## src/rtl/def_ex.sv

```systemverilog
// Shared definitions for the LM/SM micro-sequencer: opcodes, decode bit
// positions, default address step and FSM state encodings.
package def_ex;

  localparam logic [3:0] OPC_LM = 4'b0110;
  localparam logic [3:0] OPC_SM = 4'b0111;

  localparam int ONEHOT_LM_BIT = 0;
  localparam int ONEHOT_SM_BIT = 1;

  localparam int ADDR_STEP_DEF = 2;

  localparam logic [1:0] ST_IDLE   = 2'd0;
  localparam logic [1:0] ST_ISSUE  = 2'd1;
  localparam logic [1:0] ST_BASEWB = 2'd2;

  typedef struct packed {
    logic       load;
    logic [2:0] ra;
  } op_ctx_t;

  // Mask bit 7 carries R0, so register idx lives at bit position 7-idx.
  function automatic logic [7:0] reg_to_mask_bit(input logic [2:0] idx);
    return 8'h80 >> idx;
  endfunction

endpackage

```

## src/rtl/lmsm_prio_enc.sv

```systemverilog
// Priority encoder over an LM/SM register mask: picks the lowest-numbered
// register still pending and flags when it is the only one left.
module lmsm_prio_enc (
  input  logic [7:0] mask,
  output logic [2:0] idx,
  output logic       valid,
  output logic       one_left
);

  // Scanning upward lets the highest set bit (lowest register) win.
  always_comb begin
    idx = 3'd0;
    for (int i = 0; i < 8; i++) begin
      if (mask[i]) idx = 3'(7 - i);
    end
  end

  assign valid    = |mask;
  assign one_left = valid & ((mask & (mask - 8'd1)) == 8'd0);

endmodule

```

## src/rtl/lmsm_seq.sv

```systemverilog
// LM/SM micro-sequencer: expands one multi-register transfer into single
// register load/store micro-ops. Optional macro LMSM_BASE_WB_EN adds a base write-back micro-op.
module lmsm_seq
  import def_ex::*;
#(
  parameter int ADDR_STEP = ADDR_STEP_DEF,
  parameter int DATA_W    = 16
) (
  input  logic              clk_i,
  input  logic              rst_i,
  input  logic              instr_valid_i,
  input  logic [15:0]       instr_i,
  input  logic [DATA_W-1:0] pc_i,
  input  logic              is_lm_i,
  input  logic              is_sm_i,
  input  logic [DATA_W-1:0] base_val_i,
  input  logic              flush_i,
  input  logic              ready_i,
  output logic              accept_o,
  output logic              stall_o,
  output logic              uop_valid_o,
  output logic              uop_load_o,
  output logic              uop_store_o,
  output logic [2:0]        uop_reg_idx_o,
  output logic [DATA_W-1:0] uop_addr_o,
  output logic [DATA_W-1:0] uop_pc_o,
  output logic              uop_last_o,
  output logic              done_o
);

  localparam logic [DATA_W-1:0] STEP = DATA_W'(ADDR_STEP);

  logic [1:0]        state_q;
  logic [7:0]        mask_q;
  logic [DATA_W-1:0] addr_q;
  logic [DATA_W-1:0] pc_q;
  op_ctx_t           ctx_q;
  logic              done_q;

  logic [1:0] op_onehot;
  logic [2:0] enc_idx;
  logic       enc_valid;
  logic       enc_one_left;
  logic       issue_st;
  logic       wb_st;
  logic       opc_match;
  logic       unused_ok;

  lmsm_prio_enc u_prio_enc (
    .mask     (mask_q),
    .idx      (enc_idx),
    .valid    (enc_valid),
    .one_left (enc_one_left)
  );

  assign op_onehot = {is_sm_i, is_lm_i};
  assign issue_st  = (state_q == ST_ISSUE);
`ifdef LMSM_BASE_WB_EN
  assign wb_st     = (state_q == ST_BASEWB);
`else
  assign wb_st     = 1'b0;
`endif

  assign accept_o = (state_q == ST_IDLE) & instr_valid_i
                  & (op_onehot[ONEHOT_LM_BIT] | op_onehot[ONEHOT_SM_BIT]) & ~flush_i;
  assign stall_o  = (state_q != ST_IDLE) | accept_o;

  // Everything downstream of valid is forced to zero when idle.
  assign uop_valid_o   = issue_st | wb_st;
  assign uop_load_o    = issue_st & ctx_q.load;
  assign uop_store_o   = issue_st & ~ctx_q.load;
  assign uop_reg_idx_o = issue_st ? enc_idx : (wb_st ? ctx_q.ra : 3'd0);
  assign uop_addr_o    = uop_valid_o ? addr_q : '0;
  assign uop_pc_o      = uop_valid_o ? pc_q : '0;
`ifdef LMSM_BASE_WB_EN
  assign uop_last_o    = wb_st;
`else
  assign uop_last_o    = issue_st & enc_one_left;
`endif
  assign done_o        = done_q;

  assign opc_match = (instr_i[15:12] == OPC_LM) | (instr_i[15:12] == OPC_SM);
`ifdef LMSM_BASE_WB_EN
  assign unused_ok = ^{opc_match, instr_i[8], enc_valid};
`else
  assign unused_ok = ^{opc_match, instr_i[8], enc_valid, ctx_q.ra};
`endif

  // Flush beats everything; a handshake in the flush cycle needs no local bookkeeping.
  always_ff @(posedge clk_i or negedge rst_i) begin
    if (!rst_i) begin
      state_q <= ST_IDLE;
      mask_q  <= '0;
      addr_q  <= '0;
      pc_q    <= '0;
      ctx_q   <= '0;
      done_q  <= 1'b0;
    end else begin
      done_q <= 1'b0;
      if (flush_i) begin
        state_q <= ST_IDLE;
        mask_q  <= '0;
      end else begin
        case (state_q)
          ST_IDLE: begin
            if (accept_o) begin
              mask_q     <= instr_i[7:0];
              addr_q     <= base_val_i;
              pc_q       <= pc_i;
              ctx_q.load <= op_onehot[ONEHOT_LM_BIT];
              ctx_q.ra   <= instr_i[11:9];
              if (instr_i[7:0] != 8'd0) begin
                state_q <= ST_ISSUE;
              end else begin
`ifdef LMSM_BASE_WB_EN
                state_q <= ST_BASEWB;
`else
                done_q  <= 1'b1;
`endif
              end
            end
          end
          ST_ISSUE: begin
            if (ready_i) begin
              mask_q <= mask_q & ~reg_to_mask_bit(enc_idx);
              addr_q <= addr_q + STEP;
              if (enc_one_left) begin
`ifdef LMSM_BASE_WB_EN
                state_q <= ST_BASEWB;
`else
                state_q <= ST_IDLE;
                done_q  <= 1'b1;
`endif
              end
            end
          end
`ifdef LMSM_BASE_WB_EN
          ST_BASEWB: begin
            if (ready_i) begin
              state_q <= ST_IDLE;
              done_q  <= 1'b1;
            end
          end
`endif
          default: state_q <= ST_IDLE;
        endcase
      end
    end
  end

endmodule

```

## config.mk

```make
export PLATFORM = asap7
export DESIGN_NAME = lmsm_seq
export DESIGN_NICKNAME = d
export VERILOG_FILES = /design/src/rtl/def_ex.sv /design/src/rtl/lmsm_prio_enc.sv /design/src/rtl/lmsm_seq.sv
export SDC_FILE = /design/constraint.sdc
export NUM_CORES = 1
export LEC_CHECK = 0
export ABC_AREA = 1
export BUFFER_PORTS_ARGS = -buffer_cell BUFx3_ASAP7_75t_R
export CORE_MARGIN = 2
export CORE_UTILIZATION = 50
export CORNER = TC
export DETAILED_ROUTE_END_ITERATION = 8
export GPL_ROUTABILITY_DRIVEN = 0
export PLACE_DENSITY = 0.78
export SYNTH_ARGS = -nofsm -noshare
export SYNTH_HDL_FRONTEND = slang
export SYNTH_SLANG_ARGS = --single-unit
```

## constraint.sdc

```tcl
# times in ps, capacitances in fF
create_clock -name clk_i -period 320 [get_ports clk_i]
set_input_delay 48 -clock clk_i [delete_from_list [all_inputs] [get_ports clk_i]]
set_output_delay 48 -clock clk_i [all_outputs]
set_load 2 [all_outputs]
```

## asap7_excerpts/config.mk

```make
# Some lines of asap7/config.mk
# A value set with ?= is a default, which the design's own settings replace.
export DONT_USE_CELLS          = *x1p*_ASAP7* *xp*_ASAP7*
export DONT_USE_CELLS          += SDF* ICG*
export PLACE_DENSITY ?= 0.60
export MIN_ROUTING_LAYER       ?= M2
export MIN_CLK_ROUTING_LAYER   ?= M4
export MAX_ROUTING_LAYER       ?= M7
```

## asap7_excerpts/tech.lef

```lef
# Some lines of asap7/lef/asap7_tech_1x_201209.lef
LAYER M1
  TYPE ROUTING ;
  DIRECTION VERTICAL ;
  PITCH 0.036 ;
  WIDTH 0.018 ;
END M1
LAYER M2
  TYPE ROUTING ;
  DIRECTION HORIZONTAL ;
  WIDTH 0.018 ;
  PITCH 0.045 0.036 ;
END M2
LAYER M3
  TYPE ROUTING ;
  DIRECTION VERTICAL ;
  PITCH 0.036 ;
  WIDTH 0.018 ;
END M3
LAYER M4
  TYPE ROUTING ;
  DIRECTION HORIZONTAL ;
  PITCH 0.048 ;
  WIDTH 0.024 ;
END M4
LAYER M5
  TYPE ROUTING ;
  DIRECTION VERTICAL ;
  PITCH 0.048 ;
  WIDTH 0.024 ;
END M5
LAYER M6
  TYPE ROUTING ;
  DIRECTION HORIZONTAL ;
  PITCH 0.064 ;
  WIDTH 0.032 ;
END M6
LAYER M7
  TYPE ROUTING ;
  DIRECTION VERTICAL ;
  PITCH 0.064 ;
  WIDTH 0.032 ;
  TYPE ROUTING ;
  DIRECTION VERTICAL ;
END M7
# Some lines of asap7/lef/asap7sc7p5t_28_R_1x_220121a.lef
SITE asap7sc7p5t
  CLASS CORE ;
  SIZE 0.054 BY 0.270 ;
END asap7sc7p5t
```

## asap7_excerpts/setRC.tcl

```tcl
# Some lines of asap7/setRC.tcl
# Resistance in kohm and capacitance in fF, per um of wire. Final timing uses extracted values instead.
set_layer_rc -layer M2 -resistance 4.62311E-02 -capacitance 1.84542E-01
set_layer_rc -layer M3 -resistance 3.63251E-02 -capacitance 1.53955E-01
set_layer_rc -layer M4 -resistance 2.03083E-02 -capacitance 1.89434E-01
set_layer_rc -layer M5 -resistance 1.93005E-02 -capacitance 1.71593E-01
set_layer_rc -layer M6 -resistance 1.18619E-02 -capacitance 1.76146E-01
set_layer_rc -layer M7 -resistance 1.25311E-02 -capacitance 1.47030E-01
set_wire_rc -signal -resistance 3.23151E-02 -capacitance 1.73323E-01
set_wire_rc -clock -resistance 5.13971E-02 -capacitance 1.44549E-01
```

## asap7_excerpts/cells.lib

```liberty
/* An excerpt, not the whole library; the values are those that the flow read. It holds, for a
   selection of cell families, the type with the most total area after synthesis of the first run.
   Some cells of the worst setup path after layout of the first run are included. Delay tables are
   given for some arcs of that path. Further tables are examples, with their first few index points
   only. Units and nominal conditions, the same in each file, are given once. Everything else is
   left out. */
/* asap7/lib/NLDM/asap7sc7p5t_AO_RVT_TT_nldm_211120.lib.gz */
library (asap7sc7p5t_AO_RVT_TT_nldm_211120) {
  delay_model : table_lookup;
  capacitive_load_unit (1,ff);
  leakage_power_unit : "1pW";
  time_unit : "1ps";
  voltage_unit : "1V";
  input_threshold_pct_fall : 50;
  input_threshold_pct_rise : 50;
  nom_temperature : 25;
  nom_voltage : 0.7;
  output_threshold_pct_fall : 50;
  output_threshold_pct_rise : 50;
  slew_lower_threshold_pct_fall : 10;
  slew_lower_threshold_pct_rise : 10;
  slew_upper_threshold_pct_fall : 90;
  slew_upper_threshold_pct_rise : 90;
  operating_conditions (PVT_0P7V_25C) {
    process : 1;
    temperature : 25;
    voltage : 0.7;
  }
  cell (AO21x1_ASAP7_75t_R) {
    area : 0.08748;
    leakage_power () {
      value : 121.333;
    }
    pin (Y) {
      direction : output;
      function : "(A1 * A2) + (B)";
    }
    pin (A1) {
      direction : input;
      capacitance : 0.556025;
    }
    pin (A2) {
      direction : input;
      capacitance : 0.57002;
    }
    pin (B) {
      direction : input;
      capacitance : 0.570737;
    }
  }
}
/* asap7/lib/NLDM/asap7sc7p5t_OA_RVT_TT_nldm_211120.lib.gz */
library (asap7sc7p5t_OA_RVT_TT_nldm_211120) {
  cell (OAI21x1_ASAP7_75t_R) {
    area : 0.11664;
    leakage_power () {
      value : 140.085;
    }
    pin (Y) {
      direction : output;
      function : "(!A1 * !A2) + (!B)";
    }
    pin (A1) {
      direction : input;
      capacitance : 1.1124;
    }
    pin (A2) {
      direction : input;
      capacitance : 0.952497;
    }
    pin (B) {
      direction : input;
      capacitance : 1.25069;
    }
  }
}
/* asap7/lib/NLDM/asap7sc7p5t_SEQ_RVT_TT_nldm_220123.lib */
library (asap7sc7p5t_SEQ_RVT_TT_nldm_220123) {
  power_lut_template (passive_power_template_7x1) {
    variable_1 : input_transition_time;
  }
  cell (DFFASRHQNx1_ASAP7_75t_R) {
    area : 0.37908;
    leakage_power () {
      value : 288.555;
    }
    pin (QN) {
      direction : output;
      function : "IQN";
    }
    pin (CLK) {
      direction : input;
      capacitance : 0.462899;
      internal_power () {
        when : "(!D * !RESETN * !SETN * !QN)";
        rise_power (passive_power_template_7x1) {
          index_1 ("5, 10, 20");
          values ( \
            "0.267014, 0.264108, 0.259228" \
          );
        }
      }
    }
    pin (D) {
      direction : input;
      capacitance : 0.561679;
    }
    pin (RESETN) {
      direction : input;
      capacitance : 0.73979;
    }
    pin (SETN) {
      direction : input;
      capacitance : 1.07945;
    }
    ff (IQN,IQNN) {
      clear : "!SETN";
      clocked_on : "CLK";
      next_state : "!D";
      preset : "!RESETN";
    }
  }
}
/* asap7/lib/NLDM/asap7sc7p5t_SIMPLE_RVT_TT_nldm_211120.lib.gz */
library (asap7sc7p5t_SIMPLE_RVT_TT_nldm_211120) {
  lu_table_template (delay_template_7x7_x1) {
    variable_1 : input_net_transition;
    variable_2 : total_output_net_capacitance;
  }
  power_lut_template (power_template_7x7_x1) {
    variable_1 : input_transition_time;
    variable_2 : total_output_net_capacitance;
  }
  cell (AND2x2_ASAP7_75t_R) {
    area : 0.08748;
    pin (Y) {
      direction : output;
      function : "(A * B)";
      timing () {
        related_pin : "A";
        timing_sense : positive_unate;
        timing_type : combinational;
        cell_rise (delay_template_7x7_x1) {
          index_1 ("5, 10, 20, 40, 80, 160, 320");
          index_2 ("1.44, 2.88, 5.76, 11.52, 23.04, 46.08, 92.16");
          values ( \
            "19.6216, 23.2398, 29.5261, 41.2692, 64.2117, 109.877, 201.055", \
            "20.8447, 24.452, 30.7625, 42.4974, 65.4453, 111.108, 202.296", \
            "23.1758, 26.7769, 33.0713, 44.8158, 67.7661, 113.436, 204.627", \
            "27.0086, 30.6699, 37.0588, 48.8393, 71.7961, 117.465, 208.665", \
            "32.5151, 36.3332, 42.7729, 54.6231, 77.6868, 123.309, 214.527", \
            "39.8193, 43.8073, 50.371, 62.3047, 85.3801, 131.204, 222.435", \
            "48.5292, 52.9211, 59.8554, 71.9447, 95.0165, 140.764, 232.079" \
          );
        }
      }
    }
    pin (A) {
      direction : input;
      capacitance : 0.483326;
    }
    pin (B) {
      direction : input;
      capacitance : 0.526322;
    }
  }
  cell (NAND2x1_ASAP7_75t_R) {
    area : 0.08748;
    pin (Y) {
      direction : output;
      function : "(!A) + (!B)";
      timing () {
        related_pin : "A";
        timing_sense : negative_unate;
        timing_type : combinational;
        cell_fall (delay_template_7x7_x1) {
          index_1 ("5, 10, 20, 40, 80, 160, 320");
          index_2 ("0.72, 1.44, 2.88, 5.76, 11.52, 23.04, 46.08");
          values ( \
            "7.47976, 9.5856, 13.7298, 21.9732, 38.4309, 71.3278, 137.124", \
            "8.81233, 10.9406, 15.108, 23.3538, 39.8414, 72.7334, 138.525", \
            "10.6367, 13.1409, 17.5877, 25.8649, 42.3261, 75.2554, 141.041", \
            "13.2224, 16.3091, 21.5071, 30.6774, 47.2905, 80.2345, 145.816", \
            "16.2852, 20.5129, 27.1652, 38.1793, 56.6533, 89.7456, 155.222", \
            "19.0939, 25.0875, 34.4201, 48.9438, 71.4605, 108.493, 174.931", \
            "19.7212, 28.5903, 42.0332, 62.3251, 92.2146, 137.981, 212.166" \
          );
        }
      }
    }
    pin (A) {
      direction : input;
      capacitance : 0.990183;
    }
    pin (B) {
      direction : input;
      capacitance : 0.990331;
    }
  }
  cell (NOR2x1_ASAP7_75t_R) {
    area : 0.08748;
    leakage_power () {
      value : 82.0628;
    }
    pin (Y) {
      direction : output;
      function : "(!A * !B)";
      internal_power () {
        related_pin : "B";
        rise_power (power_template_7x7_x1) {
          index_1 ("5, 10");
          index_2 ("0.72, 1.44");
          values ( \
            "0.228081, 0.232551", \
            "0.22085, 0.227728" \
          );
        }
      }
    }
    pin (A) {
      direction : input;
      capacitance : 1.00136;
    }
    pin (B) {
      direction : input;
      capacitance : 1.01718;
    }
  }
}
```

; ---- Use of the excerpt's cells after synthesis of the first run
[synth_cell_usage]
columns = cell, count, area_um2
row1 = DFFASRHQNx1, 43, 16.300
row2 = NOR2x1, 69, 6.036
row3 = AO21x1, 36, 3.149
row4 = OAI21x1, 20, 2.333
row5 = NAND2x1, 24, 2.100
row6 = AND2x2, 10, 0.875
row7 = other types (23), 117, 11.241
row8 = all cells, 319, 42.034

; ---- Slew, load and delay along the final worst setup path of the first run
; With extracted wires. A load is pins plus wire; the timer also models wire resistance, so a delay can differ from the table's value at that load.
[layout_path_start]
path_kind = reg-to-output
launch_clk_at_ps = 57.2
[layout_arcs]
columns = cell, arc, edge_in_out, input_wire_delay_ps, input_slew_ps, output_load_fF, cell_delay_ps
row1 = DFFASRHQNx1, CLK->QN, rise->rise, 0.0, 45.1, 3.27, 78.5
row2 = NAND2x1, A->Y, rise->fall, 0.2, 43.2, 2.04, 18.8
row3 = BUFx3, A->Y, fall->fall, 0.2, 22.7, 1.33, 22.7
row4 = AO21x1, B->Y, fall->fall, 0.1, 8.0, 1.12, 23.2
row5 = NAND2x1, B->Y, fall->rise, 0.1, 12.6, 1.07, 12.5
row6 = AND3x1, A->Y, rise->rise, 0.1, 17.2, 1.99, 31.4
row7 = AND2x2, A->Y, rise->rise, 0.1, 23.9, 2.21, 25.7
row8 = BUFx6f, A->Y, rise->rise, 0.3, 15.4, 2.32, 17.7
[layout_capture]
t_arrival_ps = 289.1
required_ps = 272.0
path_slack_ps = -17.1

==> run_results.csv, run 1 <==
group,metric,value,unit
placement,place_hpwl,740,µm
yosys,synth_top_area_cell,"DFFASRHQNx1",
drt,ant_nets,0,
critical_path,cp-startpoint,"mask_q[0]",
placement,dp_slack,23.2,ps
clocking,cts_root_buf,"BUFx2",
critical_path,rr_startpoint,"state_q[0]",
floorplan,initial_core_util,52.0,%
status,violations,"negative hold slack, negative setup slack",
power_and_ir_drop,peakVddDrop,0.00315,V
floorplan,core.rowCount,33,
placement,dpl-instance-area,52.8,µm²
yosys,synthCells,319,
global_route,overflow,0,
drt,drt_first_pass_iters,4,
global_route,grt_usage,6.99,%
clocking,clkLatencyLatePin,59,ps
yosys,ys.flop_type,"DFFASRHQNx1",
sta,hold_viol,3,
yosys,synth_area,42.0,µm²
floorplan,dieArea,173,µm²
critical_path,cp-end-kind,"primary output",
drt,drt_iter0_drc,97,
clocking,clock-sinks,43,
sta,maxSlewViolCount,0,
finish,diodes,0,
sta,fin_ws,-17.1,ps
finish,design_area,58.4,µm²
global_route,grt_first_pass_wirelength,1.61,mm
drt,routed_wl,1.06,mm
power_and_ir_drop,cellPowerDensity,9530,mW/mm²
sta,finalCritPeriodShare,105,%
yosys,synth_most_common_cell,"NOR2x1",
clocking,cts_tree,"built",
drt,route.detailed.drc,0,
power_and_ir_drop,p_leak,46.2,nW
sta,worstMarginPinSlew,142,ps
critical_path,crit_arrival,289,ps
yosys,post_synth_num_cell_types,29,
critical_path,crit_fanout,4,
yosys,seq_area_frac_synth,38.8,%
status,status,"finished, violations left",
placement,port_buffers,88,
critical_path,cp-start-kind,"register",
clocking,cts_made_buffers,5,
clocking,clk_pin_slew,46,ps
yosys,ys_async_sr_fraction,100,%
clocking,htree_levels,2,
job,max-cap-violations,0,
sta,setup_viol_count_final,4,
finish,fin_util,72.3,%
floorplan,io_pins,97,
sta,period_minus_slack,337,ps
yosys,synth_seq_cells,43,
yosys,syn_avg_cell_area,0.132,µm²
global_route,grt_pass1_vias,3251,
sta,rsz0062_at_grt,"true",
floorplan,core_area,80.8,µm²
yosys,synth_top_cells_by_count,"NOR2x1, DFFASRHQNx1, AO21x1",
critical_path,required,272,ps
global_route,grt_max_degree,55,
drt,num_vias,3431,
sta,max_freq,2.97,GHz
yosys,yosys.area.top_type_share,38.8,%
finish,syn2layout_area_growth,39.0,%
floorplan,die_x,13.2,µm
finish,drive_gt1_share,36.0,%
finish,nets,549,
yosys,yosys-top-cells-area,"DFFASRHQNx1, NOR2x1, AO21x1",
min_path,hold_path.class,"input pin to asynchronous set/reset pin",
sta,fin_worst_skew,7.49,ps
drt,via_per_inst,6.12,
critical_path,criticalPathCategory,"register to primary output",
yosys,yosysWarnings,1,
clocking,clock_path_buffers,2,
sta,holdWs,-1.98,ps
drt,wire_per_inst,1.89,µm
floorplan,die_height,13.2,µm
sta,relSlewSlack,55.7,%
layout by cell type (no fill, tap or decap), types with 20 or more instances in the layout:
cell type	netlist	final
TIEHIx1	1	43
BUFx3	0	108
NOR2x1	69	68
AOI21x1	22	22
BUFx2	13	29
AO21x1	36	36
INVx1	31	31
NAND2x1	24	24
DFFASRHQNx1	43	43
OAI21x1	20	20
routing by layer:
layer	up-vias	wire (µm)	track usage [%]
M1	1341	-	-
M2	1815	356	14.1
M3	227	524	14.1
M4	48	129	3.58
M5	0	49	2.23
M6	0	0	0
M7	-	0	0
layout make-up:
class / count / area (µm²)
sequential: 43 / 16.3
clock buffer: 5 / 0.365
timing repair buffer: 142 / 12.9
tie: 43 / 1.88
tap: 66 / 1.92
multi-input combinational: 225 / 22.8
clock inverter: 3 / 0.539
fill: 432 / 22.4
inverter: 34 / 1.60
cells by family after synthesis:
logic type	Yosys count	share of synthesized area [%]
compound gates	94	23.7
xor+xnor	2	0.763
buf+inv	50	7.04
flops	43	38.8
other cells	1	0.104
simple gates	129	29.6
per-stage QoR:
| step | std cells | TNS (ps) | power (mW) |
|---|---|---|---|
| 3_3_place_gp | 506 | 0 | 0.442 |
| 3_5_place_dp | 506 | 0 | 0.446 |
| 5_1_grt | 561 | -87.2 | 0.579 |
| 6_report | 561 | -23.8 | 0.557 |
| 2_1_floorplan | 361 | 0 | 0.394 |
| 4_1_cts | 549 | -12.0 | 0.548 |
path summary, 6_finish.rpt:
kind                              end  cells after the start  slack (ps)
setup / recovery           uop_last_o                      7         -17
hold / removal             addr_q[14]                      1          -2
setup reg to reg            addr_q[8]                      8          -4
hold reg to reg             addr_q[9]                      1          62
max in group asynchronous   mask_q[5]                      1         282
min in group clk_i         addr_q[11]                      3           3
state kept, by name, summed over array words and instances, names as in the netlist:
register and count:
addr_q 16, ctx_q 1, done_o 1, mask_q 8, pc_q 16, state_q 1
what timing repair did:
action,in CTS,in global routing
cloned,0,3
setup buffers,16,4
setup endpoints to repair,9,36
gates resized for setup,7,17
pin swaps,5,10
hold buffers,19,5
hold endpoints to repair,19,5
critical path, stage by stage (launching register included):
cell,delay [ps]
DFFASRHQNx1,79
NAND2x1,19
BUFx3,23
AO21x1,23
NAND2x1,12
AND3x1,31
AND2x2,26
BUFx6f,18
where the power goes:
group          internal (mW)  total (mW)  switching, mW  leakage (nW)
Sequential             0.179       0.217         0.0380          7.32
Combinational          0.121       0.254          0.133          38.1
Clock                 0.0230      0.0852         0.0622         0.765
Total                  0.324       0.557          0.233          46.2
Power figures use the tool's default switching activity.
==> run 2: changes to the inputs <==
--- a/config.mk
+++ b/config.mk
@@ -5,14 +5,13 @@
 export SDC_FILE = /design/constraint.sdc
 export NUM_CORES = 1
 export LEC_CHECK = 0
-export ABC_AREA = 1
 export BUFFER_PORTS_ARGS = -buffer_cell BUFx3_ASAP7_75t_R
 export CORE_MARGIN = 2
 export CORE_UTILIZATION = 50
 export CORNER = TC
 export DETAILED_ROUTE_END_ITERATION = 8
 export GPL_ROUTABILITY_DRIVEN = 0
-export PLACE_DENSITY = 0.78
+export PLACE_DENSITY = 0.79
 export SYNTH_ARGS = -nofsm -noshare
 export SYNTH_HDL_FRONTEND = slang
 export SYNTH_SLANG_ARGS = --single-unit
==> run_results.csv, run 2 <==
group,metric,value,unit
status,status,"finished clean",
clocking,cts_root_buf,"BUFx2",
power_and_ir_drop,p_leak,40.4,nW
yosys,yosysWarnings,1,
drt,drt_first_pass_iters,3,
sta,rsz0062_at_grt,"true",
yosys,post_synth_num_cell_types,35,
global_route,overflow,0,
finish,nFillCells,433,
yosys,syn_avg_cell_area,0.137,µm²
yosys,yosys-top-cells-area,"DFFASRHQNx1, NOR2x1, AO21x1",
critical_path,crit_arrival,269,ps
floorplan,initial_core_util,51.4,%
finish,syn2layout_area_growth,37.2,%
finish,layout_common_cells,"BUFx3, NOR2x1, DFFASRHQNx1, TIEHIx1, AO21x1",
finish,layout_commonest_cell,"BUFx3",
critical_path,criticalPathCategory,"register to primary output",
finish,reg_top3,"addr_q x16, pc_q x16, mask_q x8",
drt,ant_nets,0,
drt,routed_wl,967,µm
global_route,grt_pass1_vias,3008,
clocking,clk_pin_slew,44,ps
yosys,synth_seq_cells,43,
critical_path,max_stage_delay,69,ps
power_and_ir_drop,cellPowerDensity,12900,mW/mm²
sta,timing.setup.tns,0,ps
yosys,synthCells,284,
power_and_ir_drop,peakVddDrop,0.00359,V
critical_path,cp_slowest_cell,"DFFASRHQNx1",
clocking,htree_levels,2,
drt,route.detailed.drc,0,
yosys,ys.flop_type,"DFFASRHQNx1",
clocking,cts_made_buffers,5,
critical_path,r2r_slack,25,ps
critical_path,cp-end-kind,"primary output",
critical_path,cp-start-kind,"register",
floorplan,core.rowCount,32,
floorplan,die_x,12.8,µm
sta,max_freq,3.16,GHz
finish,drive_gt1_share,41.0,%
sta,period_minus_slack,317,ps
yosys,ys_async_sr_fraction,100,%
clocking,clock-sinks,43,
finish,nets,503,
clocking,cts_tree,"built",
drt,wire_per_inst,1.88,µm
drt,num_vias,3346,
yosys,synth_area,38.8,µm²
yosys,synth_top_cells_by_count,"NOR2x1, DFFASRHQNx1, AO21x1",
sta,maxSlewViolCount,0,
finish,diodes,0,
critical_path,crit_fanout,4,
floorplan,core_area,75.6,µm²
critical_path,required,272,ps
sta,finalCritPeriodShare,99.0,%
critical_path,crit_chain,"AND4x2 -> OA211x2 -> OR3x1 -> AND4x1 -> BUFx3",
sta,relSlewSlack,55.6,%
sta,fin_worst_skew,6.81,ps
global_route,grt_first_pass_wirelength,1.49,mm
sta,setup_viol_count_final,0,
yosys,yosys.area.top_type_share,42.0,%
sta,worstMarginPinSlew,142,ps
placement,place_hpwl,740,µm
drt,drt_iter0_drc,100,
yosys,synth_most_common_cell,"NOR2x1",
floorplan,die_height,12.8,µm
min_path,hold_path.class,"input pin to register",
clocking,clkLatencyLatePin,56,ps
sta,hold_viol,0,
floorplan,io_pins,97,
floorplan,dieArea,164,µm²
global_route,grt_usage,6.97,%
yosys,synth_top_area_cell,"DFFASRHQNx1",
clocking,clock_path_buffers,2,
global_route,grt_max_degree,44,
job,max-cap-violations,0,
power_and_ir_drop,total_power,0.689,mW
yosys,seq_area_frac_synth,42.0,%
placement,port_buffers,88,
drt,via_per_inst,6.52,
## run 2: cell types whose count changed in the layout (fill, tap and decap cells not counted), moves of 5 or more
cell	delta
AO222x2	+6
OR2x2	+6
AOI21x1	-19
AO221x1	+7
OAI21x1	-20
OA211x2	+5
NOR2x1	-10
NAND3x1	-8
NAND2x1	-17
## run 2: logic make-up (layout without fill, tap and decap cells)
logic type	after synthesis	in the layout	synth area share [%]
buffers and inverters	49	172	7.73
adders and majority gates	1	1	0.338
DFF	43	43	42.0
and+or+nand+nor	112	112	27.0
other	1	43	0.113
AOI/OAI and AO/OA	78	78	22.9
## run 2: what timing repair did
action / 4_1_cts / 5_1_grt
resized for setup: 3 / 6
setup buffers: 4 / 4
hold buffers: 1 / 19
endpoints found under the hold margin: 1 / 21
setup endpoints to repair: 6 / 7
pin swaps: 2 / 3
cloned: 1 / 0
## run 2: critical path, delay by kind of cell (launching register included)
kind / cells / cell delay, ps
AO/OA/AOI/OAI: 1 / 28
buffers and inverters: 1 / 23
flip-flops: 1 / 69
AND/OR/NAND/NOR: 3 / 92
## run 2: final timing paths
kind,from,end,depth (start not counted)
worst min register to register,pc_q[4],pc_q[4],2
worst max-delay path,mask_q[2],uop_last_o,5
worst min-delay path,pc_i[11],pc_q[11],2
worst max register to register,state_q[0],addr_q[12],6
min in group asynchronous,rst_i,addr_q[11],2
max in group asynchronous,rst_i,mask_q[0],2
## run 2: cell type report
type / instances / area [µm²] / area share [%]
multi-input combinational: 191 / 19.6 / 36.8
sequential: 43 / 16.3 / 30.6
timing repair buffer: 133 / 11.5 / 21.6
tie: 43 / 1.88 / 3.53
tap: 64 / 1.87 / 3.50
inverter: 31 / 1.37 / 2.57
clock buffer: 6 / 0.569 / 1.07
clock inverter: 2 / 0.175 / 0.328
## run 2: power breakdown
group | total, mW | switching [mW] | internal, mW
clock network | 0.0885 | 0.0560 | 0.0325
registers | 0.253 | 0.0451 | 0.208
logic | 0.348 | 0.167 | 0.181
## run 2: layer usage
layer | wire, µm | part of all wire (%) | vias up | GRT usage [%]
M1 | - | - | 1273 | -
M3 | 455 | 47 | 226 | 13.2
M7 | 0 | 0 | - | 0
M2 | 322 | 33 | 1790 | 13.8
M5 | 56 | 5.8 | 2 | 2.90
M6 | 0 | 0 | 0 | 0
M4 | 133 | 14 | 55 | 4.35
## run 2: metrics by stage
step | hold WS [ps] | instance area [µm²] | util [%] | setup slack (ps) | instances
final | 2.78 | 53.3 | 70.5 | 3.15 | 513
after global routing | 0.618 | 53.3 | 70.5 | -6.02 | 513
after floorplan | 26.8 | 40.7 | - | 40.8 | 326
after detailed placement | 66.1 | 50.2 | 66.4 | 26.9 | 477
after CTS | 0.359 | 51.6 | 68.2 | -1.81 | 491
after global placement | 65.4 | 50.2 | 66.4 | 31.3 | 477
==> run 3: changes to the inputs <==
--- a/config.mk
+++ b/config.mk
@@ -12,6 +12,7 @@
 export DETAILED_ROUTE_END_ITERATION = 8
 export GPL_ROUTABILITY_DRIVEN = 0
 export PLACE_DENSITY = 0.79
+export SETUP_SLACK_MARGIN = 20.0
 export SYNTH_ARGS = -nofsm -noshare
 export SYNTH_HDL_FRONTEND = slang
 export SYNTH_SLANG_ARGS = --single-unit
==> run_results.csv, run 3 (synthesis gave the netlist of run 2 again) <==
group,metric,value,unit
finish,syn2layout_area_growth,40.7,%
critical_path,required,272,ps
drt,wire_per_inst,1.90,µm
finish,layout_common_cells,"BUFx3, NOR2x1, DFFASRHQNx1, TIEHIx1, AO21x1",
floorplan,initial_core_util,51.4,%
critical_path,rr_startpoint,"addr_q[4]",
global_route,grt_max_degree,44,
sta,setup_viol_count_final,0,
clocking,clk_pin_slew,45,ps
floorplan,core_area,75.6,µm²
finish,diodes,0,
drt,via_per_inst,6.49,
sta,max_freq,3.18,GHz
sta,fin_worst_skew,6.87,ps
critical_path,cp-start-kind,"register",
power_and_ir_drop,cellPowerDensity,12800,mW/mm²
power_and_ir_drop,p_leak,43.0,nW
critical_path,crit_chain,"AND4x2 -> OA211x2 -> OR3x1 -> AND4x1 -> BUFx3",
critical_path,max_stage_delay,69,ps
critical_path,r2r_slack,31,ps
critical_path,crit_arrival,267,ps
floorplan,io_pins,97,
critical_path,path_delay_family,"simple AND/OR/NAND/NOR gates",
global_route,overflow,0,
critical_path,cp-startpoint,"mask_q[2]",
clocking,htree_levels,2,
global_route,grt_usage,7.07,%
clocking,clock_path_buffers,2,
finish,layout_commonest_cell,"BUFx3",
clocking,clkLatencyLatePin,58,ps
drt,ant_nets,0,
finish,multiInputGateArea,19.6,µm²
power_and_ir_drop,peakVddDrop,0.00355,V
min_path,worstHoldStart,"pc_i[11]",
clocking,clock-sinks,43,
critical_path,reg2reg_to,"addr_q[14]",
placement,place_hpwl,740,µm
floorplan,die_height,12.8,µm
finish,nets,514,
min_path,worstHoldPathCells,2,
sta,rsz0062_at_grt,"true",
drt,route.detailed.drc,0,
sta,period_minus_slack,315,ps
global_route,grt_first_pass_wirelength,1.51,mm
min_path,holdPathEnd,"pc_q[11]",
job,max-cap-violations,0,
critical_path,criticalPathCategory,"register to primary output",
drt,drt_first_pass_iters,2,
floorplan,dieArea,164,µm²
sta,finalCritPeriodShare,98.3,%
critical_path,crit_buf_inv,1,
critical_path,crit_fanout,3,
sta,relSlewSlack,55.7,%
finish,drive_gt1_share,42.6,%
finish,fin_util,72.3,%
floorplan,core.rowCount,32,
clocking,cts_root_buf,"BUFx2",
finish,fin_cells,524,
placement,dp.cells,477,
placement,port_buffers,88,
min_path,hold_path.class,"input pin to register",
critical_path,reg2reg_depth,4,
clocking,cts_tree,"built",
sta,hold_viol,0,
finish,nFillCells,418,
critical_path,cp_slowest_cell,"DFFASRHQNx1",
sta,worstMarginPinSlew,142,ps
drt,drt_iter0_drc,112,
drt,routed_wl,998,µm
floorplan,die_x,12.8,µm
global_route,grt_pass1_vias,3040,
sta,maxSlewViolCount,0,
clocking,cts_made_buffers,5,
drt,num_vias,3400,
finish,regArea,16.3,µm²
critical_path,cp-end-kind,"primary output",
finish,reg_top3,"addr_q x16, pc_q x16, mask_q x8",
status,status,"finished clean",
==> run 3: changes by cell type in the layout (fill, tap and decap cells not counted), sizes merged <==
cell | before | now
BUF | 139 | 150
==> run 3: power breakdown <==
part           internal (mW)  total (mW)  switching (mW)  leakage [nW]
clock network         0.0325      0.0892          0.0567         0.853
logic                  0.188       0.359           0.170          34.8
registers              0.208       0.252          0.0448          7.29
==> run 3: stage by stage <==
step | setup TNS (ps) | area [µm²] | setup WS, ps | hold WS, ps | total power [mW]
finish | 0 | 54.6 | 5.45 | 1.39 | 0.700
floorplan | 0 | 40.7 | 40.8 | 26.8 | 0.495
CTS | 0 | 52.3 | 4.50 | 0.359 | 0.689
global placement | 0 | 50.2 | 31.3 | 65.4 | 0.586
global route | -4.39 | 54.6 | -3.65 | 0.0670 | 0.725
detailed placement | 0 | 50.2 | 26.9 | 66.1 | 0.592
==> run 3: worst max-delay path by stage <==
| stage | cells after the start | endpoint |
|---|---|---|
| 2_1_floorplan | 7 | stall_o |
| 3_3_place_gp | 5 | stall_o |
| 3_5_place_dp | 5 | stall_o |
| 4_1_cts | 5 | uop_last_o |
| 5_1_grt | 5 | uop_last_o |
| 6_report | 5 | uop_last_o |
==> run 3: routing by layer <==
layer	global-route usage [%]	vias to the layer above	wire length (µm)
M1	-	1295	-
M2	13.9	1794	321
M3	13.6	244	468
M4	4.35	63	149
M5	2.82	4	59
M6	0	0	0
M7	0	-	0
==> run 3: repair_timing <==
item,CTS,global route
cloned,1,0
setup buffers,10,8
setup endpoints to repair,31,9
hold buffers,1,19
resized for setup,10,4
pin swaps,4,2
endpoints found under the hold margin,1,20
==> run 3: area by class of cell <==
cell class / instances / share of cell area (%)
Inverter: 31 / 2.51
Clock buffer: 6 / 1.04
Multi-Input combinational cell: 191 / 35.9
Tap cell: 64 / 3.42
Tie cell: 43 / 3.44
Timing Repair Buffer: 144 / 23.5
Sequential cell: 43 / 29.8
Clock inverter: 2 / 0.320
==> run 3: worst register-to-register path: cells and delay by family (launching register included) <==
| kind | cells | stage delay (ps) |
|---|---|---|
| simple gates | 4 | 194 |
| flops | 1 | 76 |
